File: config.mk
export PLATFORM = asap7
export DESIGN_NAME = packetizer_da_serial_flat
export DESIGN_NICKNAME = d
export VERILOG_FILES = /design/src/rtl/packetizer_pkg.sv /design/src/rtl/packetizer_da_serial_if.sv /design/src/rtl/flit_slicer.sv /design/src/rtl/packetizer_da_serial.sv /design/src/flat_wrapper.sv
export SDC_FILE = /design/constraint.sdc
export NUM_CORES = 1
export LEC_CHECK = 0
export ABC_AREA = 1
export ABC_CLOCK_PERIOD_IN_PS = 210
export BUFFER_PORTS_ARGS = -buffer_cell BUFx2_ASAP7_75t_R
export CAP_MARGIN = 15
export CORE_UTILIZATION = 50
export CORNER = BC
export DETAILED_ROUTE_END_ITERATION = 8
export GPL_TIMING_DRIVEN = 0
export HOLD_SLACK_MARGIN = 12.0
export PLACE_DENSITY = 0.8
export SYNTH_ARGS = -nofsm -noshare
export SYNTH_HDL_FRONTEND = slang
export SYNTH_SLANG_ARGS = --single-unit
File: constraint.sdc
# times in ps, capacitances in fF
create_clock -name clk -period 210 [get_ports clk]
set_input_delay 63 -clock clk [delete_from_list [all_inputs] [get_ports clk]]
set_output_delay 63 -clock clk [all_outputs]
set_load 5 [all_outputs]
File: src/rtl/packetizer_pkg.sv
// -----------------------------------------------------------------------------
// packetizer_pkg
// Shared types and elaboration-time helpers for the destination-append
// serialising packetizer.
//   - state_t            : FSM state encoding (idle / sending flits)
//   - *_OFS / CTRL_BITS  : position of the valid/head/tail bits counted from
//                          the flit MSB (VALID_POS = WIDTH_OUT - VALID_OFS ...)
//   - head_payload_width : payload bits that fit in the head flit
//   - body_payload_width : payload bits that fit in each body flit
//   - flit_count         : flits needed for a payload of a given width
//   - cnt_width          : width of a counter indexing those flits
// -----------------------------------------------------------------------------
package packetizer_pkg;

    typedef enum logic {
        ST_IDLE = 1'b0,
        ST_SEND = 1'b1
    } state_t;

    // Control bits sit at the top of every flit: {valid, head, tail, ...}
    localparam int CTRL_BITS = 3;
    localparam int VALID_OFS = 1;
    localparam int HEAD_OFS  = 2;
    localparam int TAIL_OFS  = 3;

    function automatic int head_payload_width(input int width_out,
                                              input int address_width,
                                              input int vc_address_width);
        return width_out - CTRL_BITS - vc_address_width - address_width;
    endfunction

    function automatic int body_payload_width(input int width_out,
                                              input int vc_address_width);
        return width_out - CTRL_BITS - vc_address_width;
    endfunction

    // One head flit plus enough body flits for whatever did not fit in it.
    // A non-positive head width is caught separately by the top module, so
    // just return something harmless here to keep elaboration going.
    function automatic int flit_count(input int pw,
                                      input int width_out,
                                      input int address_width,
                                      input int vc_address_width);
        int hpw;
        int bpw;
        int rem;
        hpw = head_payload_width(width_out, address_width, vc_address_width);
        bpw = body_payload_width(width_out, vc_address_width);
        if (hpw < 1) begin
            return 1;
        end
        rem = pw - hpw;
        if (rem <= 0) begin
            return 1;
        end
        return 1 + (rem + bpw - 1) / bpw;
    endfunction

    function automatic int cnt_width(input int n);
        return (n > 1) ? $clog2(n) : 1;
    endfunction

endpackage

File: src/rtl/packetizer_da_serial_if.sv
// -----------------------------------------------------------------------------
// packetizer_da_serial_if
// Bundles the upstream word handshake and the downstream flit handshake of the
// packetizer.
//   data_in/dst_in/vc_in/valid_in : user word, destination and VC (to packetizer)
//   ready_out                     : word accepted when valid_in && ready_out
//   data_out/valid_out            : NoC flit stream (from packetizer)
//   ready_in                      : flit accepted when valid_out && ready_in
// Modports:
//   master : the packetizer itself
//   slave  : the surrounding logic (producer + NoC port)
// -----------------------------------------------------------------------------
interface packetizer_da_serial_if #(
    parameter int ADDRESS_WIDTH    = 4,
    parameter int VC_ADDRESS_WIDTH = 1,
    parameter int WIDTH_IN         = 64,
    parameter int WIDTH_OUT        = 36
);
    logic [WIDTH_IN-1:0]         data_in;
    logic                        valid_in;
    logic [ADDRESS_WIDTH-1:0]    dst_in;
    logic [VC_ADDRESS_WIDTH-1:0] vc_in;
    logic                        ready_out;
    logic [WIDTH_OUT-1:0]        data_out;
    logic                        valid_out;
    logic                        ready_in;

    modport master (
        input  data_in,
        input  valid_in,
        input  dst_in,
        input  vc_in,
        output ready_out,
        output data_out,
        output valid_out,
        input  ready_in
    );

    modport slave (
        output data_in,
        output valid_in,
        output dst_in,
        output vc_in,
        input  ready_out,
        input  data_out,
        input  valid_out,
        output ready_in
    );
endinterface

File: src/rtl/flit_slicer.sv
// -----------------------------------------------------------------------------
// flit_slicer
// Combinational flit formatter. Builds every flit of the packet from the held
// payload and selects the one addressed by flit_cnt.
//   valid    : flit is being presented; also drives the flit's valid bit.
//              When low the whole flit is forced to zero.
//   payload  : {RET_DEST, RET_VC, data} as captured on accept
//   dst, vc  : captured destination and VC
//   flit_cnt : index of the flit to present (0 = head)
//   flit     : {valid, head, tail, vc, [dst on head], chunk}
// -----------------------------------------------------------------------------
module flit_slicer
    import packetizer_pkg::*;
#(
    parameter int ADDRESS_WIDTH    = 4,
    parameter int VC_ADDRESS_WIDTH = 1,
    parameter int PW               = 69,
    parameter int WIDTH_OUT        = 36,
    parameter int NUM_FLITS        = 3,
    parameter int CNT_W            = 2
) (
    input  logic                        valid,
    input  logic [PW-1:0]               payload,
    input  logic [ADDRESS_WIDTH-1:0]    dst,
    input  logic [VC_ADDRESS_WIDTH-1:0] vc,
    input  logic [CNT_W-1:0]            flit_cnt,
    output logic [WIDTH_OUT-1:0]        flit
);

    localparam int HPW       = head_payload_width(WIDTH_OUT, ADDRESS_WIDTH, VC_ADDRESS_WIDTH);
    localparam int BPW       = body_payload_width(WIDTH_OUT, VC_ADDRESS_WIDTH);
    localparam int VALID_POS = WIDTH_OUT - VALID_OFS;
    localparam int HEAD_POS  = WIDTH_OUT - HEAD_OFS;
    localparam int TAIL_POS  = WIDTH_OUT - TAIL_OFS;
    // Payload zero-extended to exactly fill all flit chunks; this is what
    // leaves the unused MSBs of the last flit at zero.
    localparam int PADW      = HPW + (NUM_FLITS - 1) * BPW;

    logic [PADW-1:0]      pad;
    logic [WIDTH_OUT-1:0] flits [NUM_FLITS];
    logic [WIDTH_OUT-1:0] sel;

    assign pad = PADW'(payload);

    // Head flit: carries the destination and the lowest HPW payload bits.
    assign flits[0] = {1'b1, 1'b1, (NUM_FLITS == 1) ? 1'b1 : 1'b0,
                       vc, dst, pad[HPW-1:0]};

    // Body flits: successive BPW-bit slices, LSB-first after the head chunk.
    generate
        for (genvar gi = 1; gi < NUM_FLITS; gi++) begin : g_body
            assign flits[gi] = {1'b1, 1'b0, (gi == NUM_FLITS - 1) ? 1'b1 : 1'b0,
                                vc, pad[HPW + (gi - 1) * BPW +: BPW]};
        end
    endgenerate

    always_comb begin
        sel = '0;
        for (int k = 0; k < NUM_FLITS; k++) begin
            if (int'(flit_cnt) == k) begin
                sel = flits[k];
            end
        end
    end

    always_comb begin
        flit = '0;
        if (valid) begin
            flit            = sel;
            flit[VALID_POS] = 1'b1;
            flit[HEAD_POS]  = sel[HEAD_POS];
            flit[TAIL_POS]  = sel[TAIL_POS];
        end
    end

endmodule

File: src/rtl/packetizer_da_serial.sv
// -----------------------------------------------------------------------------
// packetizer_da_serial
// Accepts one user word with destination and VC, appends the local return
// address {RET_DEST, RET_VC} above the data, and serialises the result into
// NUM_FLITS NoC flits (head, bodies, tail). Back-to-back packets are accepted
// in the cycle the previous tail is taken, so a steady stream runs without
// bubbles.
// Ports:
//   clk  : clock
//   rst  : synchronous active-high reset; also forces outputs low while high
//   bus  : packetizer_da_serial_if.master (word in, flit out, both ready/valid)
// ready_out has a combinational path from ready_in (accept on last flit).
// -----------------------------------------------------------------------------
module packetizer_da_serial
    import packetizer_pkg::*;
#(
    parameter int                          ADDRESS_WIDTH    = 4,
    parameter int                          VC_ADDRESS_WIDTH = 1,
    parameter int                          WIDTH_IN         = 64,
    parameter int                          WIDTH_OUT        = 36,
    parameter logic [ADDRESS_WIDTH-1:0]    RET_DEST         = '0,
    parameter logic [VC_ADDRESS_WIDTH-1:0] RET_VC           = '0,
    parameter int                          MAX_FLITS        = 8
) (
    input  logic                   clk,
    input  logic                   rst,
    packetizer_da_serial_if.master bus
);

    localparam int PW        = WIDTH_IN + ADDRESS_WIDTH + VC_ADDRESS_WIDTH;
    localparam int HPW       = head_payload_width(WIDTH_OUT, ADDRESS_WIDTH, VC_ADDRESS_WIDTH);
    localparam int NUM_FLITS = flit_count(PW, WIDTH_OUT, ADDRESS_WIDTH, VC_ADDRESS_WIDTH);
    localparam int CNT_W     = cnt_width(NUM_FLITS);

    generate
        if (HPW < 1) begin : g_chk_hpw
            $fatal(1, "packetizer_da_serial: WIDTH_OUT too small, head payload width %0d", HPW);
        end
        if (NUM_FLITS > MAX_FLITS) begin : g_chk_flits
            $fatal(1, "packetizer_da_serial: %0d flits needed, MAX_FLITS is %0d",
                   NUM_FLITS, MAX_FLITS);
        end
    endgenerate

    state_t                      state_reg, state_next;
    logic [CNT_W-1:0]            flit_cnt_reg, flit_cnt_next;
    logic [PW-1:0]               payload_reg, payload_next;
    logic [ADDRESS_WIDTH-1:0]    dst_reg, dst_next;
    logic [VC_ADDRESS_WIDTH-1:0] vc_reg, vc_next;

    logic last_flit;
    logic capture;
    logic ready_int;
    logic valid_int;
    logic valid_gated;

    assign last_flit = (flit_cnt_reg == CNT_W'(NUM_FLITS - 1));

    always_ff @(posedge clk) begin
        if (rst) begin
            state_reg    <= ST_IDLE;
            flit_cnt_reg <= '0;
            payload_reg  <= '0;
            dst_reg      <= '0;
            vc_reg       <= '0;
        end else begin
            state_reg    <= state_next;
            flit_cnt_reg <= flit_cnt_next;
            payload_reg  <= payload_next;
            dst_reg      <= dst_next;
            vc_reg       <= vc_next;
        end
    end

    always_comb begin
        state_next    = state_reg;
        flit_cnt_next = flit_cnt_reg;
        payload_next  = payload_reg;
        dst_next      = dst_reg;
        vc_next       = vc_reg;
        ready_int     = 1'b0;
        valid_int     = 1'b0;
        capture       = 1'b0;

        case (state_reg)
            ST_IDLE: begin
                ready_int = 1'b1;
                if (bus.valid_in) begin
                    capture    = 1'b1;
                    state_next = ST_SEND;
                end
            end
            ST_SEND: begin
                valid_int = 1'b1;
                if (bus.ready_in) begin
                    if (!last_flit) begin
                        flit_cnt_next = flit_cnt_reg + CNT_W'(1);
                    end else begin
                        // Tail taken: the slot is free this very cycle, so a
                        // waiting word can start the next packet with no gap.
                        ready_int = 1'b1;
                        if (bus.valid_in) begin
                            capture = 1'b1;
                        end else begin
                            state_next = ST_IDLE;
                        end
                    end
                end
            end
        endcase

        if (capture) begin
            payload_next  = {RET_DEST, RET_VC, bus.data_in};
            dst_next      = bus.dst_in;
            vc_next       = bus.vc_in;
            flit_cnt_next = '0;
        end
    end

    // Outputs are held low for the whole time rst is high, not just after
    // the reset edge, so an interrupted packet disappears immediately.
    assign valid_gated   = valid_int & ~rst;
    assign bus.valid_out = valid_gated;
    assign bus.ready_out = ready_int & ~rst;

    flit_slicer #(
        .ADDRESS_WIDTH   (ADDRESS_WIDTH),
        .VC_ADDRESS_WIDTH(VC_ADDRESS_WIDTH),
        .PW              (PW),
        .WIDTH_OUT       (WIDTH_OUT),
        .NUM_FLITS       (NUM_FLITS),
        .CNT_W           (CNT_W)
    ) u_slicer (
        .valid   (valid_gated),
        .payload (payload_reg),
        .dst     (dst_reg),
        .vc      (vc_reg),
        .flit_cnt(flit_cnt_reg),
        .flit    (bus.data_out)
    );

endmodule

File: src/flat_wrapper.sv
// flat-port wrapper written by rule: the top's interface ports become plain ports
module packetizer_da_serial_flat import packetizer_pkg::*;
#(
    parameter int                          ADDRESS_WIDTH    = 4,
    parameter int                          VC_ADDRESS_WIDTH = 1,
    parameter int                          WIDTH_IN         = 64,
    parameter int                          WIDTH_OUT        = 36,
    parameter logic [ADDRESS_WIDTH-1:0]    RET_DEST         = '0,
    parameter logic [VC_ADDRESS_WIDTH-1:0] RET_VC           = '0,
    parameter int                          MAX_FLITS        = 8
)
  (clk, rst, bus_data_in, bus_valid_in, bus_dst_in, bus_vc_in, bus_ready_out, bus_data_out, bus_valid_out, bus_ready_in);
  packetizer_da_serial_if #(.ADDRESS_WIDTH(ADDRESS_WIDTH), .VC_ADDRESS_WIDTH(VC_ADDRESS_WIDTH), .WIDTH_IN(WIDTH_IN), .WIDTH_OUT(WIDTH_OUT)) bus_i ();
  input  logic clk;
  input  logic rst;
  input wire logic [$bits(bus_i.data_in)-1:0] bus_data_in;
  input wire logic [$bits(bus_i.valid_in)-1:0] bus_valid_in;
  input wire logic [$bits(bus_i.dst_in)-1:0] bus_dst_in;
  input wire logic [$bits(bus_i.vc_in)-1:0] bus_vc_in;
  output wire logic [$bits(bus_i.ready_out)-1:0] bus_ready_out;
  output wire logic [$bits(bus_i.data_out)-1:0] bus_data_out;
  output wire logic [$bits(bus_i.valid_out)-1:0] bus_valid_out;
  input wire logic [$bits(bus_i.ready_in)-1:0] bus_ready_in;
  assign bus_i.data_in = bus_data_in;
  assign bus_i.valid_in = bus_valid_in;
  assign bus_i.dst_in = bus_dst_in;
  assign bus_i.vc_in = bus_vc_in;
  assign bus_ready_out = bus_i.ready_out;
  assign bus_data_out = bus_i.data_out;
  assign bus_valid_out = bus_i.valid_out;
  assign bus_i.ready_in = bus_ready_in;
  packetizer_da_serial #(.ADDRESS_WIDTH(ADDRESS_WIDTH), .VC_ADDRESS_WIDTH(VC_ADDRESS_WIDTH), .WIDTH_IN(WIDTH_IN), .WIDTH_OUT(WIDTH_OUT), .RET_DEST(RET_DEST), .RET_VC(RET_VC), .MAX_FLITS(MAX_FLITS)) u_core (.clk(clk), .rst(rst), .bus(bus_i));
endmodule
==> results of run 1 <==
-- cell families (layout without fill, tap and decap cells) --
logic type / Yosys count / after routing / synth area share
XOR/XNOR: 1 / 1 / 0.002653
buffers and inverters: 118 / 269 / 0.1476
AO/OA/AOI/OAI: 180 / 180 / 0.3357
flip-flops: 72 / 72 / 0.3473
AND/OR/NAND/NOR: 113 / 113 / 0.1667
-- what timing repair did --
item	CTS	global route
setup buffers	18	9
setup endpoints to repair	38	38
gates resized for setup	115	14
pin swaps	10	4
gates cloned	2	2
-- worst max-delay path by stage --
stage                                   to  cells past startpoint  slack (ps)              startpoint
final                     bus_data_out[28]                      8         -56        u_core.state_reg
after global routing      bus_data_out[23]                      8         -63        u_core.state_reg
after CTS                 bus_data_out[27]                      7         -56  u_core.flit_cnt_reg[1]
after detailed placement  bus_data_out[30]                      8         -36                     rst
after global placement    bus_data_out[29]                      8         -35                     rst
after floorplan           bus_data_out[23]                      7         -13                     rst
-- critical path, stage by stage, from the launching register on --
cell      delay (ps)
DFFHQNx1          46
NOR2x2            13
BUFx6f            15
NAND2x2           10
INVx2              7
BUFx6f            16
BUFx12f           14
AO21x2            19
BUFx6f            14
-- placed cells by master (no fill, tap or decap), drive strengths merged --
master / instances
DFFHQN: 72
AO21: 28
XOR2: 1
AND2: 2
INV: 77
OAI22: 1
OA21: 2
NOR2: 7
OA211: 1
AOI21: 74
BUF: 192
NAND2: 75
OAI21: 70
AND3: 28
AOI22: 4
NAND3: 1
-- routing by layer --
layer | up-vias | part of all wire
M6 | 0 | 0
M1 | 1846 | -
M3 | 244 | 0.48
M5 | 0 | 0.048
M7 | - | 0
M2 | 2403 | 0.37
M4 | 73 | 0.10
-- cell type report --
class,count,area share
clock buffers,14,0.01812
plain buffers,38,0.06951
well taps,80,0.02990
repair buffers,140,0.1702
flip-flops and latches,72,0.2692
multi-input cells,294,0.3985
inverters,77,0.04447
-- where the power goes --
group | switching (mW) | leakage [nW] | internal (mW)
combinational | 0.179 | 39.8 | 0.131
clock | 0.172 | 1.03 | 0.149
sequential | 0.00888 | 11.8 | 0.553
total | 0.360 | 52.6 | 0.833
==> impl_metrics.env, run 1 <==
export IMPL_fill_cells=636
export IMPL_design_die_area_um2=168.9
export IMPL_synthCells=484
export IMPL_synth_main_ff_cell="DFFHQNx1"
export IMPL_ctsRootBufferMaster="BUFx4"
export IMPL_drt_pass1_iter_count=3
export IMPL_clock_fmax_mhz=3765
export IMPL_fin_crit_sh=1.265
export IMPL_crit_arrival_ps=203
export IMPL_stdcell_count=715
export IMPL_drc=0
export IMPL_grt_pass1_vias=4526
export IMPL_gp_congestion=0.5222
export IMPL_dpl_hpwl_um=973.7
export IMPL_setup_violations=38
export IMPL_seq_area_um2=21.01
export IMPL_grt_use_m3=0.1942
export IMPL_hold_ws_ps=30.49
export IMPL_ctsHtreeMaxLevel=3
export IMPL_cts_buffers=9
export IMPL_violations="negative setup slack"
export IMPL_multi_input_area_um2=31.10
export IMPL_worstMarginPinSlew_ps=50.32
export IMPL_ctsHoldBuffers=0
export IMPL_irDropWorstVdd_uv=7029
export IMPL_clk_transition_reported_paths_ps=17
export IMPL_final_util=0.6591
export IMPL_worstReg2RegEnd="u_core.payload_reg[33]"
export IMPL_final_setup_tns_ps=-1907
export IMPL_ys_ff_latch=72
export IMPL_use_m2=0.2055
export IMPL_timing_rr_start="u_core.flit_cnt_reg[1]"
export IMPL_grt_use_m4=0.03757
export IMPL_worstPathRequired_ps=147
export IMPL_fin_area_um2=78.03
export IMPL_gr_usage_all_layers=0.09669
export IMPL_synth_common_cells="AOI21x1 (74), NAND2x1 (74), INVx1 (73), DFFHQNx1 (72), OAI21x1 (70)"
export IMPL_yosysUniqueCellTypes=26
export IMPL_wl_m4_um=135
export IMPL_core_area_um2=118.4
export IMPL_ff2ff_path_depth=9
export IMPL_hold_viol=0
export IMPL_crit_type="reg -> out"
export IMPL_dp_slack_ps=-35.58
export IMPL_min_path_type="in -> reg"
export IMPL_io_buffers=109
export IMPL_period_minus_slack_ps=265.6
export IMPL_cts_tree="built"
export IMPL_syn_num_nets=557
export IMPL_yosys_area_top_type_share=0.3473
export IMPL_vias=4566
export IMPL_drt_iter0_markers=82
export IMPL_ys_seq_area_frac=0.3473
export IMPL_wl_per_cell_um=1.827
export IMPL_synth_area_top_cells="DFFHQNx1 (35%), AOI21x1 (14%), OAI21x1 (14%)"
export IMPL_rsz0062_at_grt="yes"
export IMPL_postRouteWirelength_mm=1.306
export IMPL_clock_sinks=72
export IMPL_ios=111
export IMPL_power_mw=1.193
export IMPL_setup_ws_ps=-55.64
export IMPL_clk_path_buf_depth=2
export IMPL_synthToLayoutAreaGrowth_pct=29.09
export IMPL_yosys_warnings=1
export IMPL_placed_cells=673
export IMPL_endpoint_kind="output pin"
export IMPL_wl_m3_um=628
export IMPL_drive_above_1_share=0.3591
export IMPL_grt_pass1_wl_mm=2.071
export IMPL_nets=705
export IMPL_place_area_um2=71.19
export IMPL_antenna_cells=0
export IMPL_p_per_area_mw_per_mm2=15290
export IMPL_worstHoldStart="bus_data_in[0]"
export IMPL_grt_overflow=0
export IMPL_skew_ps=2.295
export IMPL_avgSynthCellArea_um2=0.1249
export IMPL_postSynth_asyncResetShare=0
export IMPL_status="complete, but fails checks"
export IMPL_start_kind="register"
export IMPL_final_max_slew_viol_count=0
export IMPL_whs_path_depth=3
export IMPL_top_usage_layer="M2"
export IMPL_ant_nets=0
export IMPL_grt_max_degree=12
export IMPL_crit_fanout=5
export IMPL_slew_headroom=0.8428
export IMPL_whs_endpoint="u_core.payload_reg[0]"
export IMPL_syn_area_um2=60.45
export IMPL_rrSetupSlack_ps=8
export IMPL_fp_row_count=40
export IMPL_m2_length_um=478
export IMPL_power_leakage_nw=52.60
export IMPL_die_w_um=13.00
export IMPL_insertion_delay_ps=46
export IMPL_maxCapViolCount=0
export IMPL_start_util=0.5106
export IMPL_die_h_um=13.00
export IMPL_post_synth_top_area_cell="DFFHQNx1"
export IMPL_largest_reg_flops=64
export IMPL_vias_per_cell=6.386
Note: power is estimated with default switching activity, not from simulation.
==> inputs of run 2 (changes only) <==
REMOVE_ABC_BUFFERS = 1   (was unset)
==> run 2 against run 1 <==
Net effect:
- the run still ends with negative setup slack unresolved
- critical path type unchanged
- total power is 1.8% higher
- combinational power is 1% higher
- global-route usage is 0.22 points higher
- sequential power hardly changed
- utilization is 0.87 points lower
- register-to-register slack worse by 30 ps
- worst setup slack better by 5.3 ps
- clock power is 5% higher
- sequential share of layout area is 0.40 points higher
- critical path depth is 1 lower
==> impl_metrics.env, run 2 (synthesis gave the netlist of run 1 again) <==
export IMPL_drc=0
export IMPL_worstPathCellList="BUFx6f -> INVx6 -> NOR2x2 -> BUFx6f -> AND3x1 -> AO21x1 -> BUFx3"
export IMPL_gp_congestion=0.5159
export IMPL_period_minus_slack_ps=260.4
export IMPL_ant_nets=0
export IMPL_nets=690
export IMPL_start_util=0.5106
export IMPL_hold_ws_ps=28.66
export IMPL_final_max_slew_viol_count=0
export IMPL_ctsHtreeMaxLevel=3
export IMPL_path_common_cell="BUFx6f"
export IMPL_clk_transition_reported_paths_ps=16
export IMPL_ctsHoldBuffers=0
export IMPL_irDropWorstVdd_uv=6787
export IMPL_m2_length_um=498
export IMPL_wl_m4_um=138
export IMPL_drive_above_1_share=0.3129
export IMPL_insertion_delay_ps=46
export IMPL_grt_pass1_vias=4490
export IMPL_clk_path_buf_depth=2
export IMPL_synthToLayoutAreaGrowth_pct=27.38
export IMPL_crit_type="reg -> out"
export IMPL_ctsRootBufferMaster="BUFx4"
export IMPL_cts_buffers=9
export IMPL_p_per_area_mw_per_mm2=15780
export IMPL_power_leakage_nw=50.88
export IMPL_fin_crit_sh=1.240
export IMPL_setup_ws_ps=-50.36
export IMPL_rsz0062_at_grt="yes"
export IMPL_start_kind="register"
export IMPL_setup_violations=96
export IMPL_wl_per_cell_um=1.934
export IMPL_slew_headroom=0.7078
export IMPL_crit_fanout=8
export IMPL_vias_per_cell=6.650
export IMPL_worstPathRequired_ps=147
export IMPL_postRouteWirelength_mm=1.354
export IMPL_maxCapViolCount=0
export IMPL_status="complete, but fails checks"
export IMPL_min_path_type="in -> reg"
export IMPL_grt_overflow=0
export IMPL_worstMarginPinSlew_ps=93.51
export IMPL_core_area_um2=118.4
export IMPL_final_cell_mix="NAND2x1 (74), AOI21x1 (74), BUFx2 (74)"
export IMPL_io_buffers=110
export IMPL_hold_viol=0
export IMPL_rrSetupSlack_ps=-22
export IMPL_dp_slack_ps=-232.5
export IMPL_fp_row_count=40
export IMPL_antenna_cells=0
export IMPL_grt_pass1_wl_mm=2.101
export IMPL_final_util=0.6504
export IMPL_skew_ps=2.431
export IMPL_dpl_hpwl_um=823.1
export IMPL_design_die_area_um2=168.9
export IMPL_die_w_um=13.00
export IMPL_drt_pass1_iter_count=3
export IMPL_wl_m3_um=662
export IMPL_vias=4655
export IMPL_clock_fmax_mhz=3841
export IMPL_die_h_um=13.00
export IMPL_clock_sinks=72
export IMPL_slowest_stage="DFFHQNx2"
export IMPL_ios=111
export IMPL_violations="negative setup slack"
export IMPL_grt_max_degree=31
export IMPL_endpoint_kind="output pin"
export IMPL_drt_iter0_markers=38
export IMPL_critPathMaxStageDelay_ps=47
export IMPL_crit_arrival_ps=197
export IMPL_largest_reg_flops=64
export IMPL_gr_usage_all_layers=0.09885
export IMPL_cts_tree="built"
-- run 2: cell types whose count changed in the layout (fill, tap and decap cells not counted), sizes merged --
cell | previous run | this run
BUF | 192 | 170
INV | 77 | 80
NOR2 | 7 | 11
-- run 2: area by class of cell --
cell class,count,area [µm²]
clock buffer,14,1.487
sequential,72,21.04
timing repair inverter,3,0.2479
inverter,77,3.572
fill,593,41.39
timing repair buffer,156,16.97
tap,80,2.333
multi-input combinational,298,31.35
-- run 2: worst paths after layout --
path	start	to	depth (start not counted)
min	rst	u_core.payload_reg[40]	2
min reg2reg	u_core.payload_reg[20]	u_core.payload_reg[20]	3
max	u_core.flit_cnt_reg[1]	bus_data_out[29]	7
max reg2reg	u_core.flit_cnt_reg[1]	u_core.payload_reg[36]	11
-- run 2: critical path: cells and delay by family, from the launching register on --
kind | cells | cell delay (ps)
buf+inv | 4 | 59
flops | 1 | 47
compound gates | 1 | 16
simple gates | 2 | 23
-- run 2: report_power, final --
group | internal, mW | switching (mW) | leakage (nW)
Clock | 0.164 | 0.173 | 1.13
Sequential | 0.553 | 0.00959 | 11.8
Combinational | 0.133 | 0.183 | 37.9
-- run 2: through the flow --
| step | power [mW] | cells | setup TNS [ps] | instance area [µm²] |
|---|---|---|---|---|
| after floorplan | 0.7557 | 443 | -24902 | 54.98 |
| after global placement | 0.8460 | 633 | -42144 | 65.33 |
| after detailed placement | 0.8465 | 647 | -11835 | 68.72 |
| after CTS | 1.195 | 690 | -1594 | 74.90 |
| after global routing | 1.247 | 700 | -2770 | 77.00 |
| final | 1.215 | 700 | -2178 | 77.00 |
-- run 2: layer usage --
metal | up-vias | GRT usage | share of wire
M6 | 0 | 0 | 0
M5 | 0 | 0.03534 | 0.041
M4 | 64 | 0.03039 | 0.10
M7 | - | 0 | 0
M1 | 1820 | - | -
M3 | 302 | 0.1982 | 0.49
M2 | 2469 | 0.2191 | 0.37
-- run 2: repair_timing --
action / in CTS / in global routing
endpoints found under the setup margin: 108 / 85
setup buffers: 22 / 6
pin swaps: 14 / 8
gates cloned: 9 / 4
gates resized for setup: 78 / 19
==> inputs of run 3 (changes only) <==
TNS_END_PERCENT = 20   (was unset)
==> run 3 against run 2 <==
Net effect:
- the flow still finishes with violations (negative setup slack)
- largest cell class unchanged
- fmax increased by 0.70%
- sequential share of layout area increased by 0.79 points
- via count decreased by 2.8%
- die area unchanged
- non-clock buffer count decreased by 13
- utilization decreased by 1.8 points
- clock skew decreased by 0.36 ps
==> impl_metrics.env, run 3 (synthesis gave the netlist of run 1 again) <==
export IMPL_crit_fanout=8
export IMPL_vias=4524
export IMPL_grt_max_degree=31
export IMPL_critPathMaxStageDelay_ps=46
export IMPL_crit_arrival_ps=196
export IMPL_wl_per_cell_um=1.876
export IMPL_start_kind="register"
export IMPL_skew_ps=2.073
export IMPL_fin_area_um2=74.84
export IMPL_crit_cells=7
export IMPL_power_leakage_nw=48.58
export IMPL_status="complete, but fails checks"
export IMPL_worstPathRequired_ps=147
export IMPL_drive_above_1_share=0.2982
export IMPL_power_mw=1.192
export IMPL_slew_headroom=0.6841
export IMPL_start_util=0.5106
export IMPL_slowest_stage="DFFHQNx2"
export IMPL_irDropWorstVdd_uv=6715
export IMPL_worstPathCellList="BUFx6f -> INVx6 -> NOR2x2 -> BUFx6f -> AND3x1 -> AO21x1 -> BUFx3"
export IMPL_insertion_delay_ps=45
export IMPL_setup_violations=89
export IMPL_cp_top_family="buffers and inverters"
export IMPL_final_setup_tns_ps=-2665
export IMPL_final_util=0.6321
export IMPL_hold_ws_ps=28.66
export IMPL_whs_path_depth=2
export IMPL_synthToLayoutAreaGrowth_pct=23.81
export IMPL_core_area_um2=118.4
export IMPL_die_w_um=13.00
export IMPL_stdcell_count=687
export IMPL_largest_reg_flops=64
export IMPL_fp_row_count=40
export IMPL_endpoint_kind="output pin"
export IMPL_gp_congestion=0.5159
export IMPL_postRouteWirelength_mm=1.289
export IMPL_gr_usage_all_layers=0.09804
export IMPL_drt_iter0_markers=41
export IMPL_cts_tree="built"
export IMPL_cts_buffers=9
export IMPL_antenna_cells=0
export IMPL_violations="negative setup slack"
export IMPL_nets=677
export IMPL_vias_per_cell=6.585
export IMPL_ant_nets=0
export IMPL_fill_cells=617
export IMPL_placed_cells=647
export IMPL_io_buffers=110
export IMPL_period_minus_slack_ps=258.6
export IMPL_drt_pass1_iter_count=3
export IMPL_rsz0062_at_grt="yes"
export IMPL_clock_sinks=72
export IMPL_ff2ff_path_depth=10
export IMPL_min_path_type="in -> reg"
export IMPL_grt_pass1_wl_mm=2.081
export IMPL_clk_path_buf_depth=2
export IMPL_final_max_slew_viol_count=0
export IMPL_ctsRootBufferMaster="BUFx4"
export IMPL_path_common_cell="BUFx6f"
export IMPL_maxCapViolCount=0
export IMPL_p_per_area_mw_per_mm2=15920
export IMPL_setup_ws_ps=-48.56
export IMPL_design_die_area_um2=168.9
export IMPL_place_area_um2=68.72
export IMPL_drc=0
export IMPL_layout_commonest_cell="BUFx2"
export IMPL_ios=111
export IMPL_ctsHtreeMaxLevel=3
export IMPL_dp_slack_ps=-232.5
export IMPL_die_h_um=13.00
export IMPL_clk_transition_reported_paths_ps=16
export IMPL_fin_crit_sh=1.231
export IMPL_critPathBufInv=4
export IMPL_crit_type="reg -> out"
export IMPL_ctsHoldBuffers=0
export IMPL_grt_overflow=0
export IMPL_hold_viol=0
export IMPL_clock_fmax_mhz=3868
export IMPL_grt_pass1_vias=4480
export IMPL_dpl_hpwl_um=823.1
export IMPL_final_cell_mix="BUFx2 (76), NAND2x1 (74), AOI21x1 (74)"
export IMPL_worstMarginPinSlew_ps=101.1
-- run 3: cell types whose count changed in the layout (fill, tap and decap cells not counted) --
cell / before / now
AND2x2: 0 / 1
AND2x4: 2 / 1
BUFx10: 0 / 1
BUFx12f: 14 / 9
BUFx2: 74 / 76
BUFx3: 50 / 42
BUFx6f: 15 / 12
-- run 3: repair_timing --
item | CTS | global route
endpoints found under the hold margin | 0 | 0
setup endpoints to repair | 108 | 91
gates resized for setup | 73 | 1
cloned | 9 | 0
pin swaps | 10 | 3
setup buffers | 16 | 1
-- run 3: layout make-up --
class | count | area [µm²] | area share
clock buffer | 14 | 1.487 | 0.01987
timing repair buffer | 143 | 14.87 | 0.1987
sequential | 72 | 21.04 | 0.2811
multi-input combinational | 298 | 31.29 | 0.4181
inverter | 77 | 3.572 | 0.04773
timing repair inverter | 3 | 0.2479 | 0.003312
tap | 80 | 2.333 | 0.03117
-- run 3: path summary, 6_finish.rpt --
path	start	end	slack, ps
max	u_core.flit_cnt_reg[1]	bus_data_out[29]	-49
min	rst	u_core.payload_reg[40]	29
max reg2reg	u_core.flit_cnt_reg[1]	u_core.payload_reg[9]	-33
min reg2reg	u_core.payload_reg[20]	u_core.payload_reg[20]	43
-- run 3: layer usage --
layer	global-route usage	vias to the layer above	routed length, µm
M7	0	-	0
M6	0	0	0
M5	0.03707	0	58
M4	0.03063	66	130
M3	0.1951	264	624
M2	0.2168	2400	476
M1	-	1794	-
-- run 3: worst register-to-register path, delay by kind of cell, from the launching register on --
family | cells | stage delay, ps
flip-flops | 1 | 46
AND/OR/NAND/NOR | 2 | 23
buffers and inverters | 6 | 111
AO/OA/AOI/OAI | 2 | 54
-- run 3: where the power goes --
part           switching [mW]  internal [mW]  total, mW
combinational           0.177          0.118      0.295
clock                   0.170          0.164      0.334
sequential            0.00946          0.554      0.563
